This run uses the IHP SG13G2 PDK with a modified .lib file. The gates' delay, capacitance and power values were changed, so the results differ from those of the original IHP SG13G2. The other PDK files (.lef, .gds, wire RC) are unchanged.

**src/rtl/bf_code_loader_pkg.sv**
```systemverilog
// Shared constants and state encoding for the BF program loader.
// Command byte values and the loader FSM states live here.
package bf_code_loader_pkg;

  localparam logic [7:0] CMD_INC   = 8'h2B;
  localparam logic [7:0] CMD_DEC   = 8'h2D;
  localparam logic [7:0] CMD_LEFT  = 8'h3C;
  localparam logic [7:0] CMD_RIGHT = 8'h3E;
  localparam logic [7:0] CMD_OPEN  = 8'h5B;
  localparam logic [7:0] CMD_CLOSE = 8'h5D;
  localparam logic [7:0] CMD_TERM  = 8'h00;

  typedef enum logic [2:0] {
    ST_IDLE,
    ST_LOAD,
    ST_TERM,
    ST_RUN,
    ST_ERR
  } state_t;

endpackage

```
**src/rtl/bf_code_loader_if.sv**
```systemverilog
// Byte stream in / code-RAM write out bundle for the loader.
// master is the upstream side, slave is the loader itself.
interface bf_code_loader_if #(
  parameter int addrSize = 9
);
  logic                in_valid;
  logic [7:0]          in_data;
  logic                in_last;
  logic                in_ready;
  logic                wr_en;
  logic [addrSize-1:0] wr_addr;
  logic [7:0]          wr_data;

  modport master (
    output in_valid, in_data, in_last,
    input  in_ready, wr_en, wr_addr, wr_data
  );

  modport slave (
    input  in_valid, in_data, in_last,
    output in_ready, wr_en, wr_addr, wr_data
  );
endinterface

```
**src/rtl/bf_cmd_decode.sv**
```systemverilog
// Classifies a byte as a BF command and flags the bracket bytes.
// Purely combinational.
module bf_cmd_decode
  import bf_code_loader_pkg::*;
(
  input  logic [7:0] data,
  output logic       is_cmd,
  output logic       is_open,
  output logic       is_close
);

  // decode the six command bytes
  always_comb begin
    is_cmd   = 1'b0;
    is_open  = 1'b0;
    is_close = 1'b0;
    unique case (data)
      CMD_INC, CMD_DEC, CMD_LEFT, CMD_RIGHT: is_cmd = 1'b1;
      CMD_OPEN: begin
        is_cmd  = 1'b1;
        is_open = 1'b1;
      end
      CMD_CLOSE: begin
        is_cmd   = 1'b1;
        is_close = 1'b1;
      end
      default: ;
    endcase
  end

endmodule

```
**src/rtl/bf_code_loader.sv**
```systemverilog
// Streams a BF program into code RAM, checks brackets and size,
// writes a 0x00 terminator, then releases the core from reset.
module bf_code_loader
  import bf_code_loader_pkg::*;
#(
  parameter int addrSize = 9,
  parameter bit FILTER   = 1'b1
) (
  input  logic                clk,
  input  logic                reset,
  input  logic                load_start,
  bf_code_loader_if.slave     bus,
  output logic                core_reset_n,
  output logic                done,
  output logic                error,
  output logic [addrSize-1:0] prog_len
);

  localparam logic [addrSize-1:0] PTR_MAX = '1;

  state_t state, state_n;

  logic [addrSize-1:0] ptr, ptr_n;
  logic [addrSize-1:0] depth, depth_n;
  logic [addrSize-1:0] wr_addr_q, wr_addr_n;
  logic [addrSize-1:0] prog_len_n;
  logic [7:0]          wr_data_q, wr_data_n;
  logic                wr_en_q, wr_en_n;
  logic                run_q;

  logic is_cmd, is_open, is_close;
  logic hs, term_byte, store, last;

  bf_cmd_decode u_dec (
    .data     (bus.in_data),
    .is_cmd   (is_cmd),
    .is_open  (is_open),
    .is_close (is_close)
  );

  // a restart pulse wins over any byte offered in the same cycle
  assign bus.in_ready = (state == ST_LOAD) & ~load_start;
  assign hs           = bus.in_valid & bus.in_ready;
  assign term_byte    = (bus.in_data == CMD_TERM);
  assign store        = ~term_byte & (is_cmd | ~FILTER);
  assign last         = bus.in_last | term_byte;

  assign bus.wr_en    = wr_en_q;
  assign bus.wr_addr  = wr_addr_q;
  assign bus.wr_data  = wr_data_q;
  assign core_reset_n = run_q;
  assign done         = run_q;
  assign error        = (state == ST_ERR);

  // state register
  always_ff @(posedge clk) begin
    if (!reset) state <= ST_IDLE;
    else        state <= state_n;
  end

  // pointer, depth, delayed write port and core release
  always_ff @(posedge clk) begin
    if (!reset) begin
      ptr       <= '0;
      depth     <= '0;
      wr_en_q   <= 1'b0;
      wr_addr_q <= '0;
      wr_data_q <= '0;
      prog_len  <= '0;
      run_q     <= 1'b0;
    end else begin
      ptr       <= ptr_n;
      depth     <= depth_n;
      wr_en_q   <= wr_en_n;
      wr_addr_q <= wr_addr_n;
      wr_data_q <= wr_data_n;
      prog_len  <= prog_len_n;
      run_q     <= (state == ST_RUN) & ~load_start;
    end
  end

  // next-state and datapath updates
  always_comb begin
    state_n    = state;
    ptr_n      = ptr;
    depth_n    = depth;
    wr_en_n    = 1'b0;
    wr_addr_n  = wr_addr_q;
    wr_data_n  = wr_data_q;
    prog_len_n = prog_len;
    if (load_start) begin
      state_n = ST_LOAD;
      ptr_n   = '0;
      depth_n = '0;
    end else begin
      unique case (state)
        ST_LOAD: begin
          if (hs) begin
            if (store && ptr == PTR_MAX) begin
              state_n = ST_ERR;
            end else if (store && is_close && depth == '0) begin
              state_n = ST_ERR;
            end else begin
              if (store) begin
                wr_en_n   = 1'b1;
                wr_addr_n = ptr;
                wr_data_n = bus.in_data;
                ptr_n     = ptr + 1'b1;
                if (is_open)       depth_n = depth + 1'b1;
                else if (is_close) depth_n = depth - 1'b1;
              end
              if (last) begin
                state_n = (depth_n != '0) ? ST_ERR : ST_TERM;
              end
            end
          end
        end
        ST_TERM: begin
          wr_en_n    = 1'b1;
          wr_addr_n  = ptr;
          wr_data_n  = CMD_TERM;
          prog_len_n = ptr;
          state_n    = ST_RUN;
        end
        default: ;
      endcase
    end
  end

endmodule

```
**src/flat_wrapper.sv**
```systemverilog
// flat-port wrapper written by rule: the top's interface ports become plain ports
module bf_code_loader_flat import bf_code_loader_pkg::*;
#(
  parameter int addrSize = 9,
  parameter bit FILTER   = 1'b1
)
  (clk, reset, load_start, core_reset_n, done, error, prog_len, bus_in_valid, bus_in_data, bus_in_last, bus_in_ready, bus_wr_en, bus_wr_addr, bus_wr_data);
  bf_code_loader_if #(.addrSize(addrSize)) bus_i ();
  input  logic clk;
  input  logic reset;
  input  logic load_start;
  output logic core_reset_n;
  output logic done;
  output logic error;
  output logic [addrSize-1:0] prog_len;
  input wire logic [$bits(bus_i.in_valid)-1:0] bus_in_valid;
  input wire logic [$bits(bus_i.in_data)-1:0] bus_in_data;
  input wire logic [$bits(bus_i.in_last)-1:0] bus_in_last;
  output wire logic [$bits(bus_i.in_ready)-1:0] bus_in_ready;
  output wire logic [$bits(bus_i.wr_en)-1:0] bus_wr_en;
  output wire logic [$bits(bus_i.wr_addr)-1:0] bus_wr_addr;
  output wire logic [$bits(bus_i.wr_data)-1:0] bus_wr_data;
  assign bus_i.in_valid = bus_in_valid;
  assign bus_i.in_data = bus_in_data;
  assign bus_i.in_last = bus_in_last;
  assign bus_in_ready = bus_i.in_ready;
  assign bus_wr_en = bus_i.wr_en;
  assign bus_wr_addr = bus_i.wr_addr;
  assign bus_wr_data = bus_i.wr_data;
  bf_code_loader #(.addrSize(addrSize), .FILTER(FILTER)) u_core (.clk(clk), .reset(reset), .load_start(load_start), .bus(bus_i), .core_reset_n(core_reset_n), .done(done), .error(error), .prog_len(prog_len));
endmodule
```
**config.mk**
```make
export PLATFORM = ihp-sg13g2
export DESIGN_NAME = bf_code_loader_flat
export DESIGN_NICKNAME = d
export VERILOG_FILES = /design/src/rtl/bf_code_loader_pkg.sv /design/src/rtl/bf_code_loader_if.sv /design/src/rtl/bf_cmd_decode.sv /design/src/rtl/bf_code_loader.sv /design/src/flat_wrapper.sv
export SDC_FILE = /design/constraint.sdc
export NUM_CORES = 1
export LEC_CHECK = 0
export BUFFER_PORTS_ARGS = -buffer_cell sg13g2_buf_2
export CORE_ASPECT_RATIO = 1.25
export CORE_MARGIN = 22
export CORE_UTILIZATION = 62
export CTS_CLUSTER_DIAMETER = 40
export CTS_CLUSTER_SIZE = 4
export DETAILED_ROUTE_END_ITERATION = 8
export LIB_FILES = /design/modified/sg13g2_stdcell_typ_1p20V_25C.lib
export PLACE_DENSITY = 0.85
export SLEW_MARGIN = 30
export SYNTH_ARGS = -nofsm -noshare
export SYNTH_HDL_FRONTEND = slang
export SYNTH_SLANG_ARGS = --single-unit
```
**constraint.sdc**
```tcl
create_clock -name clk -period 1.75 [get_ports clk]
set_input_delay 0.175 -clock clk [delete_from_list [all_inputs] [get_ports clk]]
set_output_delay 0.175 -clock clk [all_outputs]
set_load 0.02 [all_outputs]
```
**ihp-sg13g2_excerpts/config.mk**
```make
# Excerpt of ihp-sg13g2/config.mk
# A value set with ?= is a default, which the design's own settings replace.
export DONT_USE_CELLS += \
sg13g2_lgcp_1 \
sg13g2_sighold \
sg13g2_slgcp_1 \
sg13g2_dfrbp_2
export CORE_MARGIN ?= 17.5
export PLACE_DENSITY ?= 0.65
export MIN_ROUTING_LAYER    ?= Metal2
export MAX_ROUTING_LAYER    ?= Metal5
```
**ihp-sg13g2_excerpts/tech.lef**
```lef
# Excerpt of ihp-sg13g2/lef/sg13g2_tech.lef
LAYER Metal2
  TYPE ROUTING ;
  DIRECTION VERTICAL ;
  PITCH 0.48 ;
  WIDTH 0.20 ;
END Metal2
LAYER Metal3
  TYPE ROUTING ;
  DIRECTION HORIZONTAL ;
  PITCH 0.42 ;
  WIDTH 0.20 ;
END Metal3
LAYER Metal4
  TYPE ROUTING ;
  DIRECTION VERTICAL ;
  PITCH 0.48 ;
  WIDTH 0.20 ;
END Metal4
LAYER Metal5
  TYPE ROUTING ;
  DIRECTION HORIZONTAL ;
  PITCH 0.42 ;
  WIDTH 0.20 ;
END Metal5
# Excerpt of ihp-sg13g2/lef/sg13g2_stdcell.lef
SITE CoreSite
  CLASS CORE ;
  SIZE 0.48 BY 3.78 ;
END CoreSite
```
**ihp-sg13g2_excerpts/setRC.tcl**
```tcl
# Excerpt of ihp-sg13g2/setRC.tcl
# Resistance in kohm and capacitance in pF, per um of wire. Final timing uses extracted values instead.
set_layer_rc -layer Metal2 -resistance 2.53519E-03 -capacitance 1.69121E-04
set_layer_rc -layer Metal3 -resistance 1.54329E-03 -capacitance 1.82832E-04
set_layer_rc -layer Metal4 -resistance 6.31424E-04 -capacitance 1.66454E-04
set_layer_rc -layer Metal5 -resistance 6.84051E-04 -capacitance 8.57431E-05
set_wire_rc -signal -resistance 2.07259E-03 -capacitance 1.73072E-04
set_wire_rc -clock -resistance 2.48603E-03 -capacitance 1.44812E-04
```
**ihp-sg13g2_excerpts/modified/cells.lib**
```liberty
/* Modified .lib (not the original IHP SG13G2 values) */
/* Excerpt of the modified library that the flow read. It holds, for a selection of cell families,
   the type with the most instances after synthesis of run 1. It also covers part of the worst setup
   path after synthesis of run 1. Some of that path's arcs have their delay table, with only the
   index points near the path's slews and loads. Of an arc's conditions, only those that set its
   delay on the path are kept. The other tables are samples, cut to their first index points. Other
   cells, attributes and tables are omitted. */
/* /design/modified/sg13g2_stdcell_typ_1p20V_25C.lib (modified) */
library (sg13g2_stdcell_typ_1p20V_25C) {
  delay_model : table_lookup;
  capacitive_load_unit (1,pf);
  leakage_power_unit : "1pW";
  time_unit : "1ns";
  voltage_unit : "1V";
  nom_voltage : 1.2;
  power_lut_template (POWER_7x7ds1) {
    variable_1 : input_transition_time;
    variable_2 : total_output_net_capacitance;
  }
  lu_table_template (TIMING_DELAY_7x7ds1) {
    variable_1 : input_net_transition;
    variable_2 : total_output_net_capacitance;
  }
  power_lut_template (passive_POWER_7x1ds1) {
    variable_1 : input_transition_time;
  }
  cell (sg13g2_a21oi_1) {
    area : 9.072;
    cell_leakage_power : 148.82;
    pin (Y) {
      direction : "output";
      function : "!((A1*A2)+B1)";
      max_capacitance : 0.3;
      timing () {
        related_pin : "A1";
        timing_sense : negative_unate;
        timing_type : combinational;
        cell_rise (TIMING_DELAY_7x7ds1) {
          index_1 ("0.0186, 0.0966");
          index_2 ("0.001, 0.0234, 0.039");
          values ( \
            "0.0295534, 0.112583, 0.169304", \
            "0.0457681, 0.133032, 0.19002" \
          );
        }
      }
    }
    pin (A1) {
      direction : "input";
      capacitance : 0.00346601;
    }
    pin (A2) {
      direction : "input";
      capacitance : 0.00350691;
    }
    pin (B1) {
      direction : "input";
      capacitance : 0.00331003;
    }
  }
  cell (sg13g2_and3_1) {
    area : 12.7008;
    cell_leakage_power : 253.725;
    pin (X) {
      direction : "output";
      function : "(A*B*C)";
      max_capacitance : 0.3;
      timing () {
        related_pin : "A";
        timing_sense : positive_unate;
        timing_type : combinational;
        cell_rise (TIMING_DELAY_7x7ds1) {
          index_1 ("0.0186, 0.0966");
          index_2 ("0.001, 0.0234, 0.039");
          values ( \
            "0.0818094, 0.150612, 0.190619", \
            "0.110747, 0.180014, 0.220283" \
          );
        }
      }
    }
    pin (A) {
      direction : "input";
      capacitance : 0.00190179;
    }
    pin (B) {
      direction : "input";
      capacitance : 0.00188581;
    }
    pin (C) {
      direction : "input";
      capacitance : 0.00189186;
    }
  }
  cell (sg13g2_buf_1) {
    area : 7.2576;
    cell_leakage_power : 122.452;
    pin (X) {
      direction : "output";
      function : "A";
      max_capacitance : 0.3;
    }
    pin (A) {
      direction : "input";
      capacitance : 0.00239919;
    }
  }
  cell (sg13g2_buf_2) {
    area : 9.072;
    pin (X) {
      direction : "output";
      function : "A";
      max_capacitance : 0.6;
      timing () {
        related_pin : "A";
        timing_sense : positive_unate;
        timing_type : combinational;
        cell_fall (TIMING_DELAY_7x7ds1) {
          index_1 ("0.0186, 0.0966");
          index_2 ("0.001, 0.0468, 0.078");
          values ( \
            "0.0341867, 0.0686381, 0.0883154", \
            "0.0545041, 0.0896834, 0.109408" \
          );
        }
      }
    }
    pin (A) {
      direction : "input";
      capacitance : 0.00277642;
    }
  }
  cell (sg13g2_dfrbpq_1) {
    area : 48.9888;
    cell_leakage_power : 954.665;
    pin (Q) {
      direction : "output";
      function : "IQ";
      max_capacitance : 0.3;
      timing () {
        related_pin : "CLK";
        timing_sense : non_unate;
        timing_type : rising_edge;
        cell_rise (TIMING_DELAY_7x7ds1) {
          index_1 ("0.0186, 0.0966, 0.174");
          index_2 ("0.001, 0.0234");
          values ( \
            "0.104729, 0.148443", \
            "0.129902, 0.174", \
            "0.1471, 0.191118" \
          );
        }
      }
    }
    pin (CLK) {
      direction : "input";
      capacitance : 0.00246502;
      internal_power () {
        rise_power (passive_POWER_7x1ds1) {
          index_1 ("0.0186, 0.0966");
          values ( \
            "0.00706995, 0.00682272" \
          );
        }
      }
    }
    pin (D) {
      direction : "input";
      capacitance : 0.00126346;
    }
    pin (RESET_B) {
      direction : "input";
      capacitance : 0.00452713;
    }
    ff (IQ,IQN) {
      clear : "RESET_B'";
      clocked_on : "CLK";
      next_state : "D";
    }
  }
  cell (sg13g2_inv_1) {
    area : 5.4432;
    cell_leakage_power : 126.636;
    pin (Y) {
      direction : "output";
      function : "!(A)";
      max_capacitance : 0.3;
      timing () {
        related_pin : "A";
        timing_sense : negative_unate;
        timing_type : combinational;
        cell_rise (TIMING_DELAY_7x7ds1) {
          index_1 ("0.0186, 0.0966, 0.174");
          index_2 ("0.001, 0.0234, 0.039");
          values ( \
            "0.0158348, 0.0653706, 0.0986655", \
            "0.0306717, 0.0980818, 0.132703", \
            "0.0380837, 0.123993, 0.162652" \
          );
        }
      }
    }
    pin (A) {
      direction : "input";
      capacitance : 0.0030395;
    }
  }
  cell (sg13g2_mux2_1) {
    area : 18.144;
    cell_leakage_power : 408.923;
    pin (X) {
      direction : "output";
      function : "(!S*A0)+(S*A1)";
      max_capacitance : 0.3;
      timing () {
        related_pin : "A0";
        timing_sense : positive_unate;
        timing_type : combinational;
        cell_rise (TIMING_DELAY_7x7ds1) {
          index_1 ("0.0186, 0.0966, 0.174");
          index_2 ("0.001, 0.0234, 0.039");
          values ( \
            "0.0536561, 0.101618, 0.131766", \
            "0.0777754, 0.125964, 0.156177", \
            "0.0941884, 0.142983, 0.173293" \
          );
        }
      }
    }
    pin (A0) {
      direction : "input";
      capacitance : 0.00258591;
    }
    pin (A1) {
      direction : "input";
      capacitance : 0.00268269;
    }
    pin (S) {
      direction : "input";
      capacitance : 0.00469679;
    }
  }
  cell (sg13g2_nand2_1) {
    area : 7.2576;
    cell_leakage_power : 124.306;
    pin (Y) {
      direction : "output";
      function : "!(A*B)";
      max_capacitance : 0.3;
      internal_power () {
        related_pin : "B";
        rise_power (POWER_7x7ds1) {
          index_1 ("0.0186, 0.0966, 0.174");
          index_2 ("0.001, 0.0234, 0.039");
          values ( \
            "0.00184142, 0.0019807, 0.0019574", \
            "0.00169741, 0.0018522, 0.0018571", \
            "0.00180724, 0.00179398, 0.00182901" \
          );
        }
      }
    }
    pin (A) {
      direction : "input";
      capacitance : 0.00222217;
    }
    pin (B) {
      direction : "input";
      capacitance : 0.00229315;
    }
  }
  cell (sg13g2_nand3_1) {
    area : 9.072;
    pin (Y) {
      direction : "output";
      function : "!(A*B*C)";
      max_capacitance : 0.3;
      timing () {
        related_pin : "C";
        timing_sense : negative_unate;
        timing_type : combinational;
        cell_fall (TIMING_DELAY_7x7ds1) {
          index_1 ("0.0186, 0.0966, 0.174");
          index_2 ("0.001, 0.0234");
          values ( \
            "0.0485784, 0.163636", \
            "0.070459, 0.190199", \
            "0.0849056, 0.212656" \
          );
        }
      }
    }
    pin (A) {
      direction : "input";
      capacitance : 0.00221742;
    }
    pin (B) {
      direction : "input";
      capacitance : 0.00231731;
    }
    pin (C) {
      direction : "input";
      capacitance : 0.00229396;
    }
  }
  cell (sg13g2_nor2_1) {
    area : 7.2576;
    cell_leakage_power : 87.0697;
    pin (Y) {
      direction : "output";
      function : "!(A+B)";
      max_capacitance : 0.3;
    }
    pin (A) {
      direction : "input";
      capacitance : 0.00261498;
    }
    pin (B) {
      direction : "input";
      capacitance : 0.00251039;
    }
  }
  cell (sg13g2_nor4_2) {
    area : 21.7728;
    pin (Y) {
      direction : "output";
      function : "!(A+B+C+D)";
      max_capacitance : 0.6;
      timing () {
        related_pin : "B";
        timing_sense : negative_unate;
        timing_type : combinational;
        cell_rise (TIMING_DELAY_7x7ds1) {
          index_1 ("0.0186, 0.0966, 0.174");
          index_2 ("0.001, 0.0468, 0.078");
          values ( \
            "0.0691613, 0.247786, 0.36772", \
            "0.0856518, 0.26514, 0.385314", \
            "0.0963846, 0.278942, 0.39937" \
          );
        }
      }
    }
    pin (A) {
      direction : "input";
      capacitance : 0.00495264;
    }
    pin (B) {
      direction : "input";
      capacitance : 0.00491676;
    }
    pin (C) {
      direction : "input";
      capacitance : 0.00487797;
    }
    pin (D) {
      direction : "input";
      capacitance : 0.00475921;
    }
  }
  cell (sg13g2_o21ai_1) {
    area : 9.072;
    cell_leakage_power : 164.632;
    pin (Y) {
      direction : "output";
      function : "!((A1+A2)*B1)";
      max_capacitance : 0.3;
      timing () {
        related_pin : "B1";
        timing_sense : negative_unate;
        timing_type : combinational;
        when : "(!A1 * A2)";
        cell_rise (TIMING_DELAY_7x7ds1) {
          index_1 ("0.0186, 0.0966, 0.174");
          index_2 ("0.001, 0.0234");
          values ( \
            "0.0246386, 0.0976312", \
            "0.0469925, 0.138421", \
            "0.0587616, 0.172443" \
          );
        }
      }
      internal_power () {
        related_pin : "B1";
        rise_power (POWER_7x7ds1) {
          index_1 ("0.0186, 0.0966");
          index_2 ("0.001, 0.0234, 0.039");
          values ( \
            "0.00144996, 0.00188966, 0.00188313", \
            "0.00131865, 0.00168758, 0.00172094" \
          );
        }
      }
    }
    pin (A1) {
      direction : "input";
      capacitance : 0.00374242;
    }
    pin (A2) {
      direction : "input";
      capacitance : 0.00370807;
    }
    pin (B1) {
      direction : "input";
      capacitance : 0.00356269;
    }
  }
  cell (sg13g2_or2_1) {
    area : 9.072;
    cell_leakage_power : 150.512;
    pin (X) {
      direction : "output";
      function : "(A+B)";
      max_capacitance : 0.3;
      timing () {
        related_pin : "B";
        timing_sense : positive_unate;
        timing_type : combinational;
        cell_fall (TIMING_DELAY_7x7ds1) {
          index_1 ("0.0966, 0.174, 0.3294");
          index_2 ("0.001, 0.0234");
          values ( \
            "0.087303, 0.13588", \
            "0.104077, 0.153775", \
            "0.128547, 0.180479" \
          );
        }
      }
    }
    pin (A) {
      direction : "input";
      capacitance : 0.00209844;
    }
    pin (B) {
      direction : "input";
      capacitance : 0.00195255;
    }
  }
  cell (sg13g2_tiehi) {
    area : 7.2576;
    cell_leakage_power : 94.0671;
    pin (L_HI) {
      direction : "output";
      function : "1";
    }
  }
  cell (sg13g2_xnor2_1) {
    area : 14.5152;
    cell_leakage_power : 377.848;
    pin (Y) {
      direction : "output";
      function : "!(A^B)";
      max_capacitance : 0.3;
      timing () {
        related_pin : "A";
        timing_sense : non_unate;
        timing_type : combinational;
        cell_rise (TIMING_DELAY_7x7ds1) {
          index_1 ("0.0186, 0.0966, 0.174");
          index_2 ("0.001, 0.0234");
          values ( \
            "0.0315497, 0.108121", \
            "0.0475239, 0.126778", \
            "0.0574474, 0.142893" \
          );
        }
      }
    }
    pin (A) {
      direction : "input";
      capacitance : 0.00455365;
    }
    pin (B) {
      direction : "input";
      capacitance : 0.00412153;
    }
  }
}
```
# results with the modified .lib
# == The excerpt's cells in the synthesized netlist of run 1 ==
# synth_cells_by_type
cell_type,n,area_um2
dfrbpq_1,49,2400.5
o21ai_1,35,317.5
nand2_1,33,239.5
nor2_1,33,239.5
nand3_1,28,254.0
a21oi_1,23,208.7
buf_1,11,79.8
xnor2_1,10,145.2
inv_1,10,54.4
and3_1,6,76.2
or2_1,5,45.4
mux2_1,3,54.4
buf_2,3,27.2
nor4_2,1,21.8
tiehi,1,7.3
types not in the excerpt (16),63,742.0
total,314,4913.3

# == Slew, load and delay along the worst setup path after synthesis of run 1 ==
# Ideal clock, no wire load.
# synth_path_start
path_type,input -> register
input_arrival_ns,0.1750
# synth_arcs
cell_type,pins,edges,input_slew_ns,output_load_pF,cell_delay_ns
nand3b_1,A_N -> Y,fall -> fall,0.0000,0.0108,0.1096
or2_1,B -> X,fall -> fall,0.0974,0.0027,0.0912
buf_2,A -> X,fall -> fall,0.0212,0.0242,0.0524
nor4_2,B -> Y,fall -> rise,0.0277,0.0098,0.1056
nor3_1,A -> Y,rise -> fall,0.0980,0.0035,0.0434
o21ai_1,A2 -> Y,fall -> rise,0.0273,0.0028,0.0702
buf_2,A -> X,rise -> rise,0.0628,0.0318,0.0699
buf_8,A -> X,rise -> rise,0.0424,0.0307,0.0443
nand3_1,C -> Y,rise -> fall,0.0166,0.0035,0.0607
o21ai_1,B1 -> Y,fall -> rise,0.0522,0.0012,0.0352
# synth_path_end
arrival_time_ns,0.8575
required_time_ns,1.6662
slack_ns,0.8088

# results with the modified .lib
==> results of run 1 <==
-- path summary, 6_finish.rpt --
path	startpoint	end	cells past startpoint
worst max-delay path	u_core.depth[0]$_SDFFE_PP0P_	u_core.bus.wr_addr[2]$_SDFFE_PN0P_	9
worst min-delay path	reset	u_core.state[0]$_SDFFE_PN0P_	2
worst max register to register	u_core.depth[0]$_SDFFE_PP0P_	u_core.bus.wr_addr[2]$_SDFFE_PN0P_	9
worst min register to register	u_core.bus.wr_data[3]$_SDFFE_PN0P_	u_core.bus.wr_data[3]$_SDFFE_PN0P_	2
-- cells by family after synthesis --
| logic type | count (synthesis) | synth area share |
|---|---|---|
| other cells | 1 | 0.00148 |
| compound gates | 68 | 0.133 |
| xor+xnor | 17 | 0.0502 |
| mux | 3 | 0.0111 |
| simple gates | 150 | 0.273 |
| buf+inv | 26 | 0.0425 |
| flops | 49 | 0.489 |
-- registers in the layout, summed over array words and instances (netlist names) --
register	flops
u_core.bus.wr_en	1
u_core.state	3
u_core.bus.wr_addr	9
u_core.bus.wr_data	8
u_core.core_reset_n	1
u_core.ptr	9
u_core.prog_len	9
u_core.depth	9
-- critical path: stages, from the launching register on --
cell,delay [ns]
dfrbpq_1,0.16
nor3_2,0.11
nand3_1,0.15
nor4_2,0.14
nor3_1,0.05
o21ai_1,0.26
buf_2,0.11
buf_2,0.07
nand3_1,0.08
o21ai_1,0.05
-- layout make-up --
class	instances	area [µm²]
clock buffers	16	194
fillers	362	1950
inverters	10	54.4
multi-input cells	238	2300
flip-flops and latches	49	2400
tie cells	49	356
repair buffers	62	532
-- layer usage --
metal   global-route usage  vias up  routed length [µm]
Metal2               0.215     1109                5310
Metal1                   -     1298                   -
Metal5                   0        -                  36
Metal4                   0        2                 425
Metal3              0.0975       80                3480
-- Yosys cell counts --
| master | count |
|---|---|
| a21o_1 | 4 |
| a21oi_1 | 23 |
| a221oi_1 | 3 |
| a22oi_1 | 3 |
| and2_1 | 3 |
| and3_1 | 6 |
| and4_1 | 1 |
| buf_1 | 11 |
| buf_2 | 3 |
| buf_8 | 2 |
| dfrbpq_1 | 49 |
| inv_1 | 10 |
| mux2_1 | 3 |
| nand2_1 | 33 |
| nand2b_1 | 8 |
| nand3_1 | 28 |
| nand3b_1 | 4 |
| nand4_1 | 2 |
| nor2_1 | 33 |
| nor2b_1 | 3 |
| nor3_1 | 10 |
| nor3_2 | 1 |
| nor4_1 | 6 |
| nor4_2 | 1 |
| o21ai_1 | 35 |
| or2_1 | 5 |
| or3_1 | 4 |
| or4_1 | 2 |
| tiehi | 1 |
| xnor2_1 | 10 |
| xor2_1 | 7 |
-- stage by stage --
step	hold WS [ns]	area, µm²	worst slack (ns)	total power, mW
2_1_floorplan	0.187	5260	0.809	1.05
3_3_place_gp	0.185	5640	0.461	1.08
3_5_place_dp	0.187	5640	0.386	1.09
4_1_cts	0.178	5830	0.483	1.55
5_1_grt	0.178	5830	0.365	1.60
6_report	0.184	5830	0.490	1.53
-- report_power, final --
part	internal (mW)	total (mW)	switching, mW
registers	0.978	0.982	0.00316
clock network	0.211	0.451	0.240
logic	0.0300	0.100	0.0701
total	1.22	1.53	0.313
==> flow_summary.ini, run 1 <==
[cells_and_area]
final_common_cell = buf_2
nNetsFinal = 432
area_growth_pct = 18.7
diodes = 0
fin_cells = 424
layout-drive-gt1-share = 0.149
final_cell_mix = buf_2 (52), dfrbpq_1 (49), tiehi (49)
postLayoutCoreUtil = 0.749

[floorplan]
row_count = 26
die_h_um = 144
io_pins = 44
initial_utilization = 0.631
tap_cells = 0
die_area_um2 = 17700
die_x_um = 124
design.core.area_um2 = 7780

[global_route]
first_global_vias = 2414
overflow = 0
grt_pass1_wl_um = 14700
grt_antenna_before_repair = 0
grt_usage = 0.0736
grt_max_degree = 9

[synth]
syn_area_um2 = 4910
yosys_warnings = 1
synth_top_area_cell = dfrbpq_1
ys_ff_latch = 49
synth-seq-area-share = 0.489
ys_types = 31
netlist_instances = 314
synth_area_leaders = dfrbpq_1 (49%), o21ai_1 (6.5%), nand3_1 (5.2%)
synth.top_cell.area_share = 0.489
syn_avg_cell_area_um2 = 15.6

[detailed_routing]
vias = 2489
wirelength_um = 9240
wl_per_cell_um = 21.8
via_per_inst = 5.87
postRouteAntennaNets = 0
drc_errors = 0
drt_iter0_drc = 171
drtPass1Iterations = 4

[power_and_ir_drop]
power.density_nw_per_um2 = 263
ir_drop_mv = 1.55
p_leak_nw = 233

[clock_tree]
cts_root_buffer = buf_4
h-tree-depth = 3
cts_tree = built
ctsResizeCount = 0
clock_latency_ns = 0.12
ctsHoldBuffers = 0
cts_setup_buffers = 0
path_clk_slew_ns = 0.03
cts_sinks = 49
numCtsBuffers = 9
clk_path_buf_depth = 2

[setup_path]
crit_path_end_kind = register
r2r_slack_ns = 0.49
critPathKind = reg -> reg
crit_arrival_ns = 1.29
critPathRequiredTime_ns = 1.78
critPathMaxFanout = 8
critical_path.startpoint_type = register

[min_path]
min_path_type = in -> reg

[sta]
fin_crit_ns = 1.26
setup_violations = 0
worst_pin_slew_ns = 0.321
slew-limit-headroom = 0.872
fin_setup_tns_ns = 0
timing_hold_violations_final = 0
rsz0062_at_grt = false
skew_ns = 0.00454
maxSlewViolCount = 0
timing.fmax_mhz = 794
finalCritPeriodShare = 0.720
drv_fanout = 0

[placement]
numPortBuffers = 43
place_hpwl_um = 7310
dpl.cell_count = 408
place.gp.congestion = 0.503

[outcome]
status = complete, no violations

[job]
cap_viol_max_count = 0
Power figures use the tool's default switching activity.
==> run 2, diff against run 1 <==
Settings changed: CORE_UTILIZATION 62 to 52, PLACE_DENSITY 0.85 to 0.75.
Clock period 1.75 ns to 1 ns, I/O delays scaled along.
# results with the modified .lib
==> run 2 against run 1 <==
- register-to-register slack got worse by 0.42 ns
- sequential power is 75% higher
- via count decreased by 0.92%
- largest power group unchanged
- utilization fell by 8.9 points
- flip-flop and latch count did not move
- combinational power up 87%
- design area increased by 3.5%
- clock power rose by 75%
- largest cell class unchanged
- sequential share of layout area down 1.3 points
- critical endpoint is now u_core.bus.wr_addr[1]$_SDFFE_PN0P_
- maximum frequency is 36% higher
- critical path depth grew 1
==> flow_summary.ini, run 2 (same netlist as run 1, synthesis figures left out) <==
[detailed_routing]
drc_errors = 0
metal4WireLength_um = 372
vias = 2466
wl_metal2_um = 5270
drtPass1Iterations = 4
wl_per_cell_um = 20.7
postRouteAntennaNets = 0
wirelength_um = 9220
via_per_inst = 5.53
drt_iter0_drc = 85
wl_metal3_um = 3580
highest_layer = Metal4

[placement]
place_hpwl_um = 7380
place_area_um2 = 5770
dp_slack_ns = 0.00702
place.gp.congestion = 0.504
numPortBuffers = 43

[cells_and_area]
design_area_um2 = 6040
nNetsFinal = 454
multi_input_area_um2 = 2330
diodes = 0
final_cell_mix = buf_2 (54), tiehi (49), dfrbpq_1 (46)
layout-drive-gt1-share = 0.170
seq_area_um2 = 2410
final_common_cell = buf_2
fill_cells = 488
area_growth_pct = 22.9

[clock_tree]
clk_path_buf_depth = 2
cts_sinks = 49
path_clk_slew_ns = 0.03
clock_latency_ns = 0.12
cts_tree = built
ctsHoldBuffers = 0
h-tree-depth = 3
numCtsBuffers = 9
cts_root_buffer = buf_4

[sta]
setup_violations = 0
maxSlewViolCount = 0
skew_ns = 0.00414
fin_crit_ns = 0.927
timing_hold_violations_final = 0
timing.fmax_mhz = 1080
worst_pin_slew_ns = 0.184
slew-limit-headroom = 0.927
rsz0062_at_grt = true
drv_fanout = 0
setup_ws_ns = 0.0729
finalCritPeriodShare = 0.927

[setup_path]
critPathKind = reg -> reg
critPathMaxFanout = 8
critical_path.startpoint_type = register
crit_path_end_kind = register
critPathRequiredTime_ns = 1.04
crit_arrival_ns = 0.97

[floorplan]
initial_utilization = 0.537
die_h_um = 153
die_area_um2 = 20000
row_count = 28
die_x_um = 131
design.core.area_um2 = 9140
io_pins = 44
tap_cells = 0

[global_route]
grt_usage = 0.0623
first_global_vias = 2419
overflow = 0
grt_pass1_wl_um = 14400
grt_antenna_before_repair = 0
grt_max_degree = 9

[job]
cap_viol_max_count = 0

[min_path]
min_path_type = in -> reg

[outcome]
status = complete, no violations

[power_and_ir_drop]
power.density_nw_per_um2 = 446
ir_drop_mv = 4.11
p_leak_nw = 343
## run 2: cell types whose count changed in the layout (fill, tap and decap cells not counted), sizes merged
cell / before / now
buf: 78 / 100
## run 2: final timing paths
| check | to | cells after the start | slack [ns] | startpoint |
|---|---|---|---|---|
| min | u_core.bus.wr_data[5]$_SDFFE_PN0P_ | 3 | 0.12 | bus_in_data[5] |
| max reg2reg | u_core.bus.wr_addr[1]$_SDFFE_PN0P_ | 10 | 0.07 | u_core.depth[0]$_SDFFE_PP0P_ |
| max | u_core.bus.wr_addr[1]$_SDFFE_PN0P_ | 10 | 0.07 | u_core.depth[0]$_SDFFE_PP0P_ |
| min reg2reg | u_core.bus.wr_data[3]$_SDFFE_PN0P_ | 2 | 0.19 | u_core.bus.wr_data[3]$_SDFFE_PN0P_ |
## run 2: routing by layer
layer / track usage / up-vias
Metal4: 0 / 0
Metal1: - / 1337
Metal2: 0.170 / 1069
Metal3: 0.0898 / 60
Metal5: 0 / -
## run 2: layout make-up
type,instances,area share
Inverter,10,0.00901
Multi-Input combinational cell,238,0.385
Tie cell,49,0.0589
Sequential cell,49,0.398
Timing Repair Buffer,84,0.116
Clock buffer,16,0.0322
## run 2: what timing repair did
| item | 4_1_cts | 5_1_grt |
|---|---|---|
| setup endpoints to repair | 0 | 15 |
| setup buffers | 0 | 5 |
| gates resized for setup | 0 | 11 |
## run 2: per-stage QoR
step	util	cells	total power, mW	setup TNS (ns)	hold slack, ns
6_report	0.660	446	2.69	0	0.119
5_1_grt	0.660	446	2.82	-0.0458	0.120
3_5_place_dp	0.631	425	1.91	0	0.190
4_1_cts	0.652	441	2.71	0	0.113
2_1_floorplan	-	362	1.84	0	0.187
3_3_place_gp	0.630	424	1.91	0	0.187
## run 2: critical path, cell delays in order (launching register included)
cell      delay [ns]
dfrbpq_1        0.14
nor3_2          0.07
nand3_1         0.10
nor4_2          0.09
nor3_1          0.04
o21ai_1         0.09
buf_2           0.07
buf_4           0.05
buf_2           0.06
buf_1           0.07
o21ai_1         0.06
## run 2: power by group
part	total [mW]	internal, mW	switching (mW)
Sequential	1.72	1.71	0.00463
Clock	0.787	0.369	0.418
Combinational	0.187	0.0606	0.126
Total	2.69	2.14	0.548
==> run 3, diff against run 2 <==
Settings changed: CORE_UTILIZATION 52 to 35, PLACE_DENSITY 0.75 to 0.61, SETUP_SLACK_MARGIN set to 0.5.
# results with the modified .lib
==> run 3 against run 2 <==
- sequential power about the same
- non-clock buffer count grew 26
- highest routed layer unchanged
- combinational power up 17%
- flip-flop and latch count is the same
- hold slack gained 0.0040 ns
- register-to-register slack gained 0.07 ns
- global-route usage is 0.72 points lower
- power is 1.9% higher
- critical path depth is 2 lower
==> flow_summary.ini, run 3 (same netlist as run 1, synthesis figures left out) <==
[outcome]
status = complete, no violations

[detailed_routing]
wl_per_cell_um = 22.1
wl_metal2_um = 5940
postRouteAntennaNets = 0
via_per_inst = 5.53
wl_metal3_um = 4230
vias = 2611
drc_errors = 0
drt_iter0_drc = 135
metal4WireLength_um = 274
wirelength_um = 10400
drtPass1Iterations = 4

[setup_path]
cp_slowest_cell = and4_1
crit_arrival_ns = 0.90
critical_path.startpoint_type = register
max_stage_delay_ns = 0.16
crit_path_end_kind = register
critPathKind = reg -> reg
critPathMaxFanout = 4
crit_chain = buf_1, nand2_2, nor4_2, and4_1, a21oi_1, o21ai_1, and3_1, a21o_1
critPathRequiredTime_ns = 1.05

[sta]
fin_setup_tns_ns = 0
fin_crit_ns = 0.856
worst_pin_slew_ns = 0.182
timing_hold_violations_final = 0
rsz0062_at_grt = true
setup_violations = 0
setup_ws_ns = 0.144
maxSlewViolCount = 0
drv_fanout = 0
slew-limit-headroom = 0.927
timing.fmax_mhz = 1170
finalCritPeriodShare = 0.856
skew_ns = 0.00597

[clock_tree]
path_clk_slew_ns = 0.03
cts_tree = built
numCtsBuffers = 9
h-tree-depth = 3
cts_root_buffer = buf_4
ctsHoldBuffers = 0
cts_sinks = 49
clock_latency_ns = 0.12
clk_path_buf_depth = 2

[power_and_ir_drop]
combPwrFrac = 0.080
seq_power_share = 0.627
p_switching_mw = 0.580
ir_drop_mv = 4.57
internal_power_mw = 2.16
power.density_nw_per_um2 = 416
p_leak_nw = 731
clkPwrFrac = 0.294
netSwitchingFraction = 0.212

[floorplan]
row_count = 34
initial_utilization = 0.362
design.core.area_um2 = 13600
die_area_um2 = 26500
io_pins = 44
tap_cells = 0
die_h_um = 176
die_x_um = 150

[cells_and_area]
nNetsFinal = 480
design_area_um2 = 6600
area_growth_pct = 34.3
fin_cells = 472
layout-drive-gt1-share = 0.297
final_cell_mix = buf_2 (68), tiehi (49), dfrbpq_1 (42)
postLayoutCoreUtil = 0.486
diodes = 0
fill_cells = 841
final_common_cell = buf_2

[placement]
place.gp.congestion = 0.489
place_hpwl_um = 7780
dp_slack_ns = 0.0689
dpl.cell_count = 422
place_area_um2 = 5840
numPortBuffers = 43

[global_route]
grt_antenna_before_repair = 0
grt_usage = 0.0551
grt_pass1_wl_um = 16300
overflow = 0
first_global_vias = 2580
grt_max_degree = 9

[min_path]
min_path_type = in -> reg

[job]
cap_viol_max_count = 0
[run 3: worst paths after layout]
| check | startpoint | endpoint | slack [ns] | depth (start not counted) |
|---|---|---|---|---|
| max | u_core.depth[1]$_SDFFE_PP0P_ | u_core.state[1]$_SDFFE_PP0P_ | 0.14 | 8 |
| min reg2reg | u_core.bus.wr_data[7]$_SDFFE_PN0P_ | u_core.bus.wr_data[7]$_SDFFE_PN0P_ | 0.19 | 1 |
| max reg2reg | u_core.depth[1]$_SDFFE_PP0P_ | u_core.state[1]$_SDFFE_PP0P_ | 0.14 | 8 |
| min | bus_in_data[5] | u_core.bus.wr_data[5]$_SDFFE_PN0P_ | 0.12 | 3 |
[run 3: repair_timing]
| item | 4_1_cts | 5_1_grt |
|---|---|---|
| gates resized for setup | 31 | 34 |
| setup buffers | 23 | 11 |
| setup endpoints to repair | 51 | 50 |
| pin swaps | 36 | 21 |
[run 3: critical path: cells and delay by family, from the launching register on]
kind | cells | cell delay, ns
buf+inv | 1 | 0.04
compound gates | 3 | 0.14
simple gates | 4 | 0.47
flops | 1 | 0.13
[run 3: per-stage QoR]
stage	hold WS, ns	power (mW)
after floorplan	0.188	1.85
after global placement	0.191	1.91
after detailed placement	0.185	1.91
after CTS	0.113	2.76
after global routing	0.130	2.87
final	0.123	2.74
[run 3: routing by layer]
layer / global-route usage / part of all wire / vias up
Metal3: 0.0788 / 0.40 / 54
Metal1: - / - / 1394
Metal5: 0 / 0 / -
Metal2: 0.149 / 0.57 / 1163
Metal4: 0.00105 / 0.026 / 0
[run 3: power groups by stage]
| stage | clock, mW | sequential, mW | combinational [mW] |
|---|---|---|---|
| 6_report | 0.805 | 1.72 | 0.218 |
| 5_1_grt | 0.906 | 1.72 | 0.246 |
| 4_1_cts | 0.840 | 1.72 | 0.199 |
| 3_5_place_dp | 0 | 1.73 | 0.182 |
| 3_3_place_gp | 0 | 1.73 | 0.182 |
| 2_1_floorplan | 0 | 1.73 | 0.117 |
[run 3: cell type report]
class	instances	area, µm²	share of cell area
multi-input cells	238	2500	0.379
flip-flops and latches	49	2410	0.366
repair buffers	110	1070	0.162
tie cells	49	356	0.0539
clock buffers	16	194	0.0294
inverters	10	61.7	0.00935
